--- src/rtl/data_table_pkg.sv ---
// Shared constants and FSM state encoding for the data_table write-side logic.
package data_table_pkg;

    localparam int DT_ADDR_W = 9;
    localparam int DT_DATA_W = 38;
    localparam int DT_DEPTH  = 512;

    // Write engine states. The enum members double as the 2-bit encoding constants.
    typedef enum logic [1:0] {
        ST_IDLE  = 2'd0,
        ST_CLEAR = 2'd1,
        ST_LOAD  = 2'd2,
        ST_FIN   = 2'd3
    } wr_state_t;

endpackage

--- src/rtl/data_table_wr_ctrl.sv ---
// Write-side engine for data_table_ram: sweep-clears the whole table or loads a
// burst of words from a valid/ready stream. All RAM write-port signals are registered.
module data_table_wr_ctrl
    import data_table_pkg::*;
#(
    parameter int                    ADDR_WIDTH = DT_ADDR_W,
    parameter int                    DATA_WIDTH = DT_DATA_W,
    parameter logic [DATA_WIDTH-1:0] CLEAR_VAL  = '0
) (
    input  logic                  wr_clk,
    input  logic                  tb_wr_rst,
    input  logic                  clr_req,
    input  logic                  load_req,
    input  logic [ADDR_WIDTH-1:0] load_base,
    input  logic [ADDR_WIDTH:0]   load_len,
    input  logic                  abort,
    input  logic                  s_valid,
    input  logic [DATA_WIDTH-1:0] s_data,
    output logic                  s_ready,
    output logic                  ram_wr_en,
    output logic [ADDR_WIDTH-1:0] ram_wr_addr,
    output logic [DATA_WIDTH-1:0] ram_wr_data,
    output logic                  busy,
    output logic                  done,
    output logic                  err,
    output logic [ADDR_WIDTH:0]   wr_count
);

    // Table depth as a count value (one bit wider than an address).
    localparam logic [ADDR_WIDTH:0]   DEPTH_CNT = {1'b1, {ADDR_WIDTH{1'b0}}};
    localparam logic [ADDR_WIDTH-1:0] LAST_ADDR = '1;

    wr_state_t               r_state;
    wr_state_t               w_next_state;
    logic [ADDR_WIDTH-1:0]   r_addr;
    logic [ADDR_WIDTH:0]     r_remaining;
    logic [ADDR_WIDTH:0]     r_wr_count;
    logic                    r_wr_en;
    logic [ADDR_WIDTH-1:0]   r_wr_addr;
    logic [DATA_WIDTH-1:0]   r_wr_data;
    logic                    r_done;
    logic                    r_err;

    logic                    w_accept;
    logic                    w_len_ok;
    logic                    w_start_clear;
    logic                    w_start_load;
    logic                    w_len_err;
    logic                    w_abort_err;
    logic                    w_issue;
    logic [DATA_WIDTH-1:0]   w_issue_data;

    // The stream is only open in LOAD with words still owed; ready never looks at s_valid.
    assign s_ready  = (r_state == ST_LOAD) && (r_remaining != '0);
    assign w_accept = s_valid && s_ready;
    assign w_len_ok = (load_len != '0) && (load_len <= DEPTH_CNT);
    assign busy     = (r_state == ST_CLEAR) || (r_state == ST_LOAD);

    assign ram_wr_en   = r_wr_en;
    assign ram_wr_addr = r_wr_addr;
    assign ram_wr_data = r_wr_data;
    assign done        = r_done;
    assign err         = r_err;
    assign wr_count    = r_wr_count;

    // State register; asynchronous reset returns the engine to IDLE at once.
    always_ff @(posedge wr_clk or posedge tb_wr_rst) begin
        if (tb_wr_rst) begin
            r_state <= ST_IDLE;
        end else begin
            // NOTE: non-blocking assignments keep every flop sampling pre-edge values.
            r_state <= w_next_state;
        end
    end

    // Next-state decode plus the per-cycle write/start/error strobes.
    always_comb begin
        // NOTE: every output of this block gets a default first so no latch is inferred.
        w_next_state  = r_state;
        w_start_clear = 1'b0;
        w_start_load  = 1'b0;
        w_len_err     = 1'b0;
        w_abort_err   = 1'b0;
        w_issue       = 1'b0;
        w_issue_data  = CLEAR_VAL;
        case (r_state)
            ST_IDLE: begin
                if (clr_req) begin
                    w_start_clear = 1'b1;
                    w_next_state  = ST_CLEAR;
                end else if (load_req) begin
                    if (w_len_ok) begin
                        w_start_load = 1'b1;
                        w_next_state = ST_LOAD;
                    end else begin
                        w_len_err = 1'b1;
                    end
                end
            end
            ST_CLEAR: begin
                w_issue = 1'b1;
                if (abort) begin
                    w_abort_err  = 1'b1;
                    w_next_state = ST_IDLE;
                end else if (r_addr == LAST_ADDR) begin
                    w_next_state = ST_FIN;
                end
            end
            ST_LOAD: begin
                if (w_accept) begin
                    w_issue      = 1'b1;
                    w_issue_data = s_data;
                end
                if (abort) begin
                    w_abort_err  = 1'b1;
                    w_next_state = ST_IDLE;
                end else if (w_accept && (r_remaining == {{ADDR_WIDTH{1'b0}}, 1'b1})) begin
                    w_next_state = ST_FIN;
                end
            end
            ST_FIN: begin
                w_next_state = ST_IDLE;
            end
            default: begin
                w_next_state = ST_IDLE;
            end
        endcase
    end

    // Address/length counters, the registered RAM write port and the status pulses.
    always_ff @(posedge wr_clk or posedge tb_wr_rst) begin
        if (tb_wr_rst) begin
            r_addr      <= '0;
            r_remaining <= '0;
            r_wr_count  <= '0;
            r_wr_en     <= 1'b0;
            r_wr_addr   <= '0;
            r_wr_data   <= '0;
            r_done      <= 1'b0;
            r_err       <= 1'b0;
        end else begin
            r_wr_en <= w_issue;
            r_done  <= (r_state == ST_FIN);
            r_err   <= w_len_err || w_abort_err;
            if (w_issue) begin
                r_wr_addr <= r_addr;
                r_wr_data <= w_issue_data;
            end
            if (w_start_clear) begin
                r_addr      <= '0;
                r_remaining <= '0;
                r_wr_count  <= '0;
            end else if (w_start_load) begin
                r_addr      <= load_base;
                r_remaining <= load_len;
                r_wr_count  <= '0;
            end else if (w_issue) begin
                // Address wraps naturally at the table end.
                r_addr <= r_addr + 1'b1;
                if (r_state == ST_LOAD) begin
                    r_remaining <= r_remaining - 1'b1;
                end
                if (r_wr_count != DEPTH_CNT) begin
                    r_wr_count <= r_wr_count + 1'b1;
                end
            end
        end
    end

endmodule

--- config.mk ---
export PLATFORM = asap7
export DESIGN_NAME = data_table_wr_ctrl
export DESIGN_NICKNAME = d
export VERILOG_FILES = /design/src/rtl/data_table_pkg.sv /design/src/rtl/data_table_wr_ctrl.sv
export SDC_FILE = /design/constraint.sdc
export NUM_CORES = 1
export LEC_CHECK = 0
export BUFFER_PORTS_ARGS = -buffer_cell BUFx4_ASAP7_75t_R
export CAP_MARGIN = 20
export CORE_ASPECT_RATIO = 2
export CORE_MARGIN = 2
export CORE_UTILIZATION = 35
export CORNER = TC
export CTS_CLUSTER_SIZE = 12
export DETAILED_ROUTE_END_ITERATION = 10
export RECOVER_POWER = 100
export SETUP_SLACK_MARGIN = 30.0
export SLEW_MARGIN = 20
export SYNTH_ARGS = -nofsm -noshare
export SYNTH_HDL_FRONTEND = slang
export SYNTH_SLANG_ARGS = --single-unit
--- constraint.sdc ---
# times in ps, capacitances in fF
create_clock -name wr_clk -period 640 [get_ports wr_clk]
set_input_delay 64 -clock wr_clk [delete_from_list [all_inputs] [get_ports wr_clk]]
set_output_delay 64 -clock wr_clk [all_outputs]
set_load 0.5 [all_outputs]
==> results of run 1 <==
[Yosys cell counts, types with 12 or more instances]
cell and instances:
OR3x1 12, AND2x2 14, OAI21x1 21, INVx1 93
NAND2x1 16, AND4x1 13, OA211x2 15, BUFx2 22
OA21x2 17, AND3x1 15, AO32x1 44, DFFASRHQNx1 81
OR4x1 20
[stage by stage]
stage | worst slack [ps] | instance area, sq um | util (%)
5_1_grt | 99.0 | 83.7 | 46.6
2_1_floorplan | 345 | 67.7 | -
6_report | 113 | 83.7 | 46.6
3_5_place_dp | 198 | 82.3 | 45.8
4_1_cts | 198 | 84.1 | 46.8
3_3_place_gp | 186 | 82.1 | 45.7
[cells in the final DEF, fill, tap and decap left out, drive strengths merged, types with 3 or more instances in the layout]
master	count
AND2	14
AND3	15
AND4	13
AO21	9
AO32	44
BUF	143
DFFASRHQN	81
INV	97
NAND2	17
NOR2	10
OA21	17
OA211	15
OA31	4
OAI21	21
OR2	11
OR3	13
OR4	20
OR5	3
TIEHI	81
XNOR2	4
[logic make-up after synthesis]
group / synth area share [%]
AOI/OAI and AO/OA: 21.3
xor gates and xnor gates: 1.25
buffers and inverters: 10.9
DFF: 47.8
other: 0.0681
and+or+nand+nor: 18.6
[area by class of cell]
type	count	area, sq um	area share, %
flip-flops and latches	81	30.7	36.7
multi-input cells	243	26.3	31.4
repair buffers	129	13.0	15.6
inverters	96	4.24	5.07
well taps	140	4.08	4.88
tie cells	81	3.54	4.23
clock buffers	14	1.75	2.09
clock inverters	1	0.0729	0.0871
[critical path: cells and delay by family, from the launching register on]
family | cells | cell delay (ps)
AND/OR/NAND/NOR | 2 | 184
AO/OA/AOI/OAI | 2 | 133
buffers and inverters | 2 | 103
flip-flops | 1 | 77
[layer usage]
layer / vias to the layer above / global-route usage, % / wire length [um]
M6: 0 / 0 / 0
M4: 70 / 2.26 / 146
M5: 0 / 2.94 / 100
M7: - / 0 / 0
M2: 2743 / 12.6 / 572
M3: 273 / 13.3 / 836
M1: 1869 / - / -
[sequential cells by signal (all words and copies together), names as in the netlist]
| register | count |
|---|---|
| wr_count | 10 |
| r_remaining | 10 |
| done | 1 |
| ram_wr_addr | 9 |
| r_addr | 9 |
| ram_wr_en | 1 |
| ram_wr_data | 38 |
| err | 1 |
| r_state | 2 |
[report_power, final]
part	internal [mW]	leakage, nW	switching, mW
sequential	0.149	12.2	0.0270
clock	0.0508	2.31	0.0482
combinational	0.111	48.8	0.108
total	0.311	63.3	0.183
[final timing paths]
path	to	slack, ps	cells after the start
min reg2reg	ram_wr_data[16]	67	2
min in group asynchronous	wr_count[5]	54	2
max	ram_wr_data[17]	113	6
max in group asynchronous	err	387	3
max reg2reg	ram_wr_data[17]	113	6
min	ram_wr_data[26]	27	2
==> flow_summary_export.csv, run 1 <==
group,metric,value,unit
timing,final_max_slew_viol_count,0,
setup_path,cp.required,698,ps
timing,relSlewSlack,12.5,%
timing,min_period,527,ps
floorplan,ios,125,
setup_path,cp_max_fo,44,
clock_network,cts_buffers,9,
worst_hold_path,min_path_type,"in2reg",
global_route,grt_max_degree,59,
timing,max_freq,1900,MHz
yosys,yosys_register_bits,81,
timing,finalHoldViolations,0,
floorplan,die_width,13.6,um
yosys,yosys_warnings,1,
floorplan,num_rows,70,
setup_path,path_cells,"AND4x1 > NAND3x1 > AOI21x1 > BUFx2 > BUFx3 > AO32x1",
finish,nNetsFinal,704,
route,antenna_left,0,
yosys,ys_types,38,
timing,setup_tns,0,ps
clock_network,htreeDepth,3,
setup_path,cp_slowest_cell,"NAND3x1",
yosys,syn_inst,452,
yosys,synth_flop_cell,"DFFASRHQNx1",
clock_network,cts.repair.resized,0,
route,avgRoutedWirePerCell,2.11,um
route,vias_per_cell,6.31,
power,power_leakage,63.3,nW
route,drc,0,
timing,fin_crit_sh,82.4,%
setup_path,critPathArrivalTime,585,ps
power,power_density,5900,nW/um^2
timing,worst_pin_slew,280,ps
yosys,yosys.area.top_type_share,47.8,%
timing,clock_skew,3.65,ps
yosys,seq_area_frac_synth,47.8,%
clock_network,clk_pin_slew,24,ps
yosys,synth.area.top_cells,"DFFASRHQNx1, AO32x1, INVx1",
flow_run,drv_cap,0,
global_route,grt_pass1_wl,2570,um
setup_path,slowest_delay,135,ps
finish,final-instance-count-excl-fill,785,
power,power.total,0.494,mW
place,portBuffers,124,
place,post-dp-hpwl,1290,um
timing,whs,27.2,ps
timing,grt_setup_unrepaired,"false",
finish,syn2layout_area_growth,30.4,%
clock_network,clock_latency,64,ps
clock_network,cts_root_buf,"BUFx4",
route,dr.first_iter.drc_count,147,
route,postRouteWirelength,1660,um
worst_hold_path,hold_start,"s_data[26]",
setup_path,r2r_start,"r_remaining[1]",
global_route,gr-usage-all-layers,6.39,%
clock_network,clock-sinks,81,
floorplan,start_util,35.7,%
route,dr.pass1.iters,4,
place,gp_congestion,0.555,
timing,setup_viol,0,
clock_network,cts_setup_buffers,0,
yosys,synth_area,64.2,sq um
clock_network,clockBufferDepth,2,
setup_path,start_kind,"flip-flop",
floorplan,dieHeight,23.2,um
setup_path,endpoint_kind,"flip-flop",
yosys,async_flop_share,100,%
power,vdd_drop_max,1.71,mV
place,post-place-cells,770,
finish,drive_above_1_share,34.0,%
global_route,grt_pass1_vias,4815,
clock_network,cts_tree,"done",
setup_path,critPathLaunch,"r_remaining[1]",
floorplan,core,180,sq um
clock_network,ctsHoldBuffers,0,
yosys,syn_avg_cell_area,0.142,sq um
route,vias,4955,
yosys,yosys.area.top_type,"DFFASRHQNx1",
setup_path,path_class,"reg2reg",
floorplan,design.die.area,314,sq um
finish,fillCellCount,962,
outcome,status,"finished, final reports clean",
finish,diodes,0,
global_route,grt_overflow,0,
Power figures use the tool's default switching activity.
==> inputs of run 2 (changes only) <==
Clock period 640 ps to 460 ps, I/O delays scaled along.
==> run 2 against run 1 <==
Compared with the run above: total power grew 43%; register-to-register slack lost 58 ps; sequential share of layout area shrank 0.29 points; clock skew grew 0.74 ps; wire length grew 0.30%; final cell count grew 0.38%; global-route usage is essentially flat; first-iteration DRC count grew 0.68%; the flow now finishes with violations (max-slew violations); clock power grew 52%; non-clock buffer count grew 3; via count grew 0.46%.
==> flow_summary_export.csv, run 2 (same netlist as run 1, synthesis figures left out) <==
group,metric,value,unit
setup_path,reg2reg_depth,5,
floorplan,design.die.area,314,sq um
power,p_int,0.449,mW
floorplan,core,180,sq um
power,power_leakage,64.3,nW
finish,diodes,0,
global_route,grt_pass1_wl,2550,um
clock_network,clk_pin_slew,23,ps
place,portBuffers,124,
finish,final-instance-count-excl-fill,788,
floorplan,dieHeight,23.2,um
worst_hold_path,worstHoldEndpoint,"ram_wr_data[27]",
finish,regArea,30.7,sq um
floorplan,ios,125,
setup_path,endpoint_kind,"output port",
timing,final_max_slew_viol_count,82,
route,drc,0,
floorplan,start_util,35.7,%
route,avgRoutedWirePerCell,2.11,um
clock_network,cts_buffers,9,
worst_hold_path,hold_start,"s_data[27]",
route,dr.pass1.iters,3,
route,postRouteWirelength,1660,um
setup_path,path_class,"reg2out",
floorplan,die_width,13.6,um
timing,min_period,414,ps
global_route,grt_max_degree,82,
finish,mostFrequentLayoutCells,"BUFx4, INVx1, DFFASRHQNx1, TIEHIx1, AO32x1",
route,antenna_left,0,
timing,setup_viol,0,
power,seqPwrFrac,34.5,%
clock_network,clock-sinks,81,
route,vias,4978,
clock_network,cts_setup_buffers,0,
finish,layout_commonest_cell,"BUFx4",
power,combPwrFrac,44.1,%
setup_path,cp.required,414,ps
clock_network,cts.repair.resized,0,
worst_hold_path,min_delay_path_depth,2,
finish,nNetsFinal,707,
setup_path,timing.rr.end,"r_addr[2]",
outcome,status,"finished, violations left",
timing,worst_pin_slew,391,ps
clock_network,htreeDepth,3,
timing,setup_tns,0,ps
outcome,violations,"max-slew violations",
power,pwr-share-clk,21.4,%
timing,whs,9.20,ps
finish,multiInputGateArea,26.4,sq um
clock_network,cts_root_buf,"BUFx4",
worst_hold_path,min_path_type,"in2reg",
power,p_switching,0.259,mW
clock_network,ctsHoldBuffers,0,
setup_path,cp_max_fo,43,
timing,relSlewSlack,-22.1,%
setup_path,start_kind,"flip-flop",
route,dr.first_iter.drc_count,148,
floorplan,num_rows,70,
clock_network,clock_latency,65,ps
global_route,gr-usage-all-layers,6.37,%
clock_network,clockBufferDepth,2,
setup_path,r2r_start,"r_state[0]",
global_route,grt_overflow,0,
finish,fillCellCount,976,
timing,grt_setup_unrepaired,"false",
place,post-dp-hpwl,1290,um
place,post-place-cells,773,
global_route,grt_pass1_vias,4678,
finish,largest_reg_flops,38,
timing,clock_skew,4.39,ps
setup_path,critPathArrivalTime,368,ps
power,vdd_drop_max,2.17,mV
timing,max_freq,2420,MHz
power,power_density,8390,nW/um^2
flow_run,drv_cap,0,
finish,syn2layout_area_growth,31.4,%
route,vias_per_cell,6.32,
timing,finalHoldViolations,0,
power,swShare,36.5,%
timing,fin_crit_sh,89.9,%
place,gp_congestion,0.544,
setup_path,reg2reg_setup_slack,55,ps
finish,drive_above_1_share,34.3,%
clock_network,cts_tree,"done",
## run 2: critical path, stage by stage, from the launching register on
cell and delay, ps:
DFFASRHQNx1 76, AND4x1 53, NAND3x2 31, BUFx2 68
AND3x1 42, BUFx4 27
## run 2: power groups by stage
stage / sequential (mW) / clock [mW] / combinational, mW
floorplan: 0.240 / 0 / 0.246
global placement: 0.249 / 0 / 0.314
detailed placement: 0.249 / 0 / 0.316
CTS: 0.245 / 0.153 / 0.318
global route: 0.248 / 0.159 / 0.330
finish: 0.244 / 0.151 / 0.312
## run 2: layer usage
layer / vias up / wire length (um) / GRT usage [%]
M7: - / 0 / 0
M6: 0 / 0 / 0
M5: 0 / 101 / 2.99
M4: 80 / 158 / 2.59
M3: 265 / 852 / 13.4
M2: 2759 / 549 / 12.0
M1: 1874 / - / -
## run 2: through the flow
| stage | instance area [sq um] | power, mW | worst slack, ps | util (%) |
|---|---|---|---|---|
| after CTS | 84.6 | 0.715 | 59.6 | 47.1 |
| final | 84.4 | 0.708 | 46.3 | 47.0 |
| after detailed placement | 82.6 | 0.566 | 104 | 46.0 |
| after global routing | 84.4 | 0.736 | 29.3 | 47.0 |
| after global placement | 82.6 | 0.563 | 111 | 46.0 |
| after floorplan | 67.7 | 0.486 | 165 | - |
## run 2: worst max path at each step
stage | from | end | slack (ps) | cells after the start
detailed placement | r_remaining[1] | r_remaining[9] | 104 | 6
CTS | r_remaining[1] | s_ready | 60 | 5
global placement | r_remaining[1] | r_remaining[0] | 111 | 6
finish | r_remaining[1] | s_ready | 46 | 5
floorplan | r_remaining[1] | wr_count[5] | 165 | 8
global route | r_remaining[1] | s_ready | 29 | 5
## run 2: final cells by class
class	instances	share of cell area [%]
flip-flops and latches	81	36.4
well taps	140	4.84
tie cells	81	4.20
clock buffers	15	2.44
repair buffers	132	15.8
multi-input cells	243	31.3
inverters	96	5.03
==> inputs of run 3 (changes only) <==
Settings changed: CORE_UTILIZATION 35 to 49, PLACE_DENSITY set to 0.78.
==> run 3 against run 2 <==
Compared with the run above: the flow now finishes without violations; non-clock buffer count did not move; register-to-register slack got worse by 13 ps; die area fell by 22%; critical endpoint is now r_addr[2].
==> flow_summary_export.csv, run 3 (same netlist as run 1, synthesis figures left out) <==
group,metric,value,unit
outcome,status,"finished, final reports clean",
finish,nNetsFinal,707,
clock_network,cts.repair.resized,0,
clock_network,htreeDepth,3,
floorplan,die_width,12.1,um
clock_network,clk_pin_slew,30,ps
finish,fin_util,65.6,%
power,power_density,8260,nW/um^2
place,portBuffers,124,
power,power_leakage,63.6,nW
setup_path,cp_max_fo,23,
clock_network,ctsHoldBuffers,0,
timing,setup_tns,0,ps
route,vias_per_cell,6.68,
timing,final_max_slew_viol_count,0,
route,antenna_left,0,
global_route,gr-usage-all-layers,7.72,%
timing,min_period,419,ps
power,vdd_drop_max,2.53,mV
setup_path,endpoint_kind,"flip-flop",
clock_network,cts_tree,"done",
clock_network,clock_latency,65,ps
timing,clock_skew,4.87,ps
place,pre_cts_ws,105,ps
global_route,grt_pass1_vias,4717,
setup_path,critPathArrivalTime,466,ps
finish,largest_reg_flops,38,
floorplan,num_rows,59,
setup_path,reg2reg_depth,5,
place,post-dp-hpwl,1250,um
clock_network,cts_setup_buffers,0,
finish,multiInputGateArea,26.4,sq um
clock_network,clock-sinks,81,
setup_path,timing.rr.end,"r_addr[2]",
timing,relSlewSlack,7.11,%
timing,worst_pin_slew,297,ps
power,pwr-share-clk,19.3,%
setup_path,reg2reg_setup_slack,41,ps
finish,layout_commonest_cell,"BUFx4",
route,dr.first_iter.drc_count,233,
route,dr.pass1.iters,2,
setup_path,crit_end,"r_addr[2]",
floorplan,start_util,50.4,%
route,vias,5123,
finish,drive_above_1_share,34.4,%
power,p_int,0.416,mW
finish,final-instance-count-excl-fill,767,
timing,max_freq,2390,MHz
setup_path,r2r_start,"r_state[0]",
floorplan,ios,125,
finish,diodes,0,
setup_path,critPathLaunch,"r_state[0]",
global_route,grt_pass1_wl,2480,um
flow_run,drv_cap,0,
finish,mostFrequentLayoutCells,"BUFx4, INVx1, DFFASRHQNx1, TIEHIx1, AO32x1",
worst_hold_path,min_delay_path_depth,2,
route,postRouteWirelength,1600,um
place,post-place-cells,751,
floorplan,design.die.area,244,sq um
setup_path,start_kind,"flip-flop",
place,detailed_place.area,81.9,sq um
place,gp_congestion,0.547,
power,combPwrFrac,45.2,%
setup_path,cp.required,507,ps
floorplan,dieHeight,20.2,um
finish,fillCellCount,693,
worst_hold_path,hold_start,"s_data[14]",
timing,finalHoldViolations,0,
clock_network,clockBufferDepth,2,
worst_hold_path,min_path_type,"in2reg",
clock_network,cts_root_buf,"BUFx4",
power,swShare,39.6,%
setup_path,path_class,"reg2reg",
route,avgRoutedWirePerCell,2.08,um
finish,syn2layout_area_growth,30.1,%
timing,fin_crit_sh,91.0,%
global_route,grt_overflow,0,
finish,finish.instance_area,83.5,sq um
route,drc,0,
timing,grt_setup_unrepaired,"false",
timing,setup_viol,0,
timing,setup_ws,41.4,ps
clock_network,cts_buffers,9,
power,p_switching,0.273,mW
finish,regArea,30.7,sq um
floorplan,core,127,sq um
global_route,grt_max_degree,49,
power,seqPwrFrac,35.5,%
-- run 3: changes by cell type in the layout (fill, tap and decap cells not counted) --
cell,delta
INVx5,+1
BUFx6f,-1
CKINVDCx5p33,+1
INVx6,+1
BUFx10,-2
BUFx3,+1
INVx4,+3
BUFx8,-3
-- run 3: routing by layer --
layer | track usage (%) | up-vias | routed length (um)
M7 | 0 | - | 0
M6 | 0 | 0 | 0
M5 | 2.69 | 2 | 78
M4 | 2.61 | 74 | 162
M3 | 16.9 | 353 | 839
M2 | 15.3 | 2819 | 517
M1 | - | 1875 | -
-- run 3: how the worst min path moves through the flow --
| stage | endpoint |
|---|---|
| global route | ram_wr_data[14] |
| finish | ram_wr_data[14] |
| global placement | ram_wr_data[6] |
| detailed placement | ram_wr_data[10] |
| floorplan | err |
| CTS | ram_wr_data[14] |
-- run 3: layout make-up --
cell class / instances / share of cell area (%)
Tie cell: 81 / 4.24
Tap cell: 118 / 4.12
Clock buffer: 10 / 1.34
Multi-Input combinational cell: 243 / 31.6
Timing Repair Buffer: 132 / 15.9
Inverter: 96 / 5.08
Clock inverter: 6 / 0.960
Sequential cell: 81 / 36.8
-- run 3: power groups by stage --
| stage | clock network, mW | registers, mW | logic (mW) |
|---|---|---|---|
| 5_1_grt | 0.141 | 0.248 | 0.326 |
| 6_report | 0.133 | 0.245 | 0.312 |
| 3_5_place_dp | 0 | 0.250 | 0.313 |
| 3_3_place_gp | 0 | 0.249 | 0.309 |
| 2_1_floorplan | 0 | 0.240 | 0.246 |
| 4_1_cts | 0.135 | 0.245 | 0.314 |
-- run 3: worst max-delay path, stage by stage, from the launching register on --
cell and delay (ps):
DFFASRHQNx1 93, INVx1 35, OR4x1 66, OR3x1 93, NAND2x1 63, AO221x1 48
-- run 3: metrics by stage --
stage               hold slack (ps)  total power [mW]
finish                         4.93             0.690
global route                   1.56             0.715
CTS                            4.84             0.694
detailed placement             68.1             0.563
global placement               67.7             0.558
floorplan                      53.9             0.486
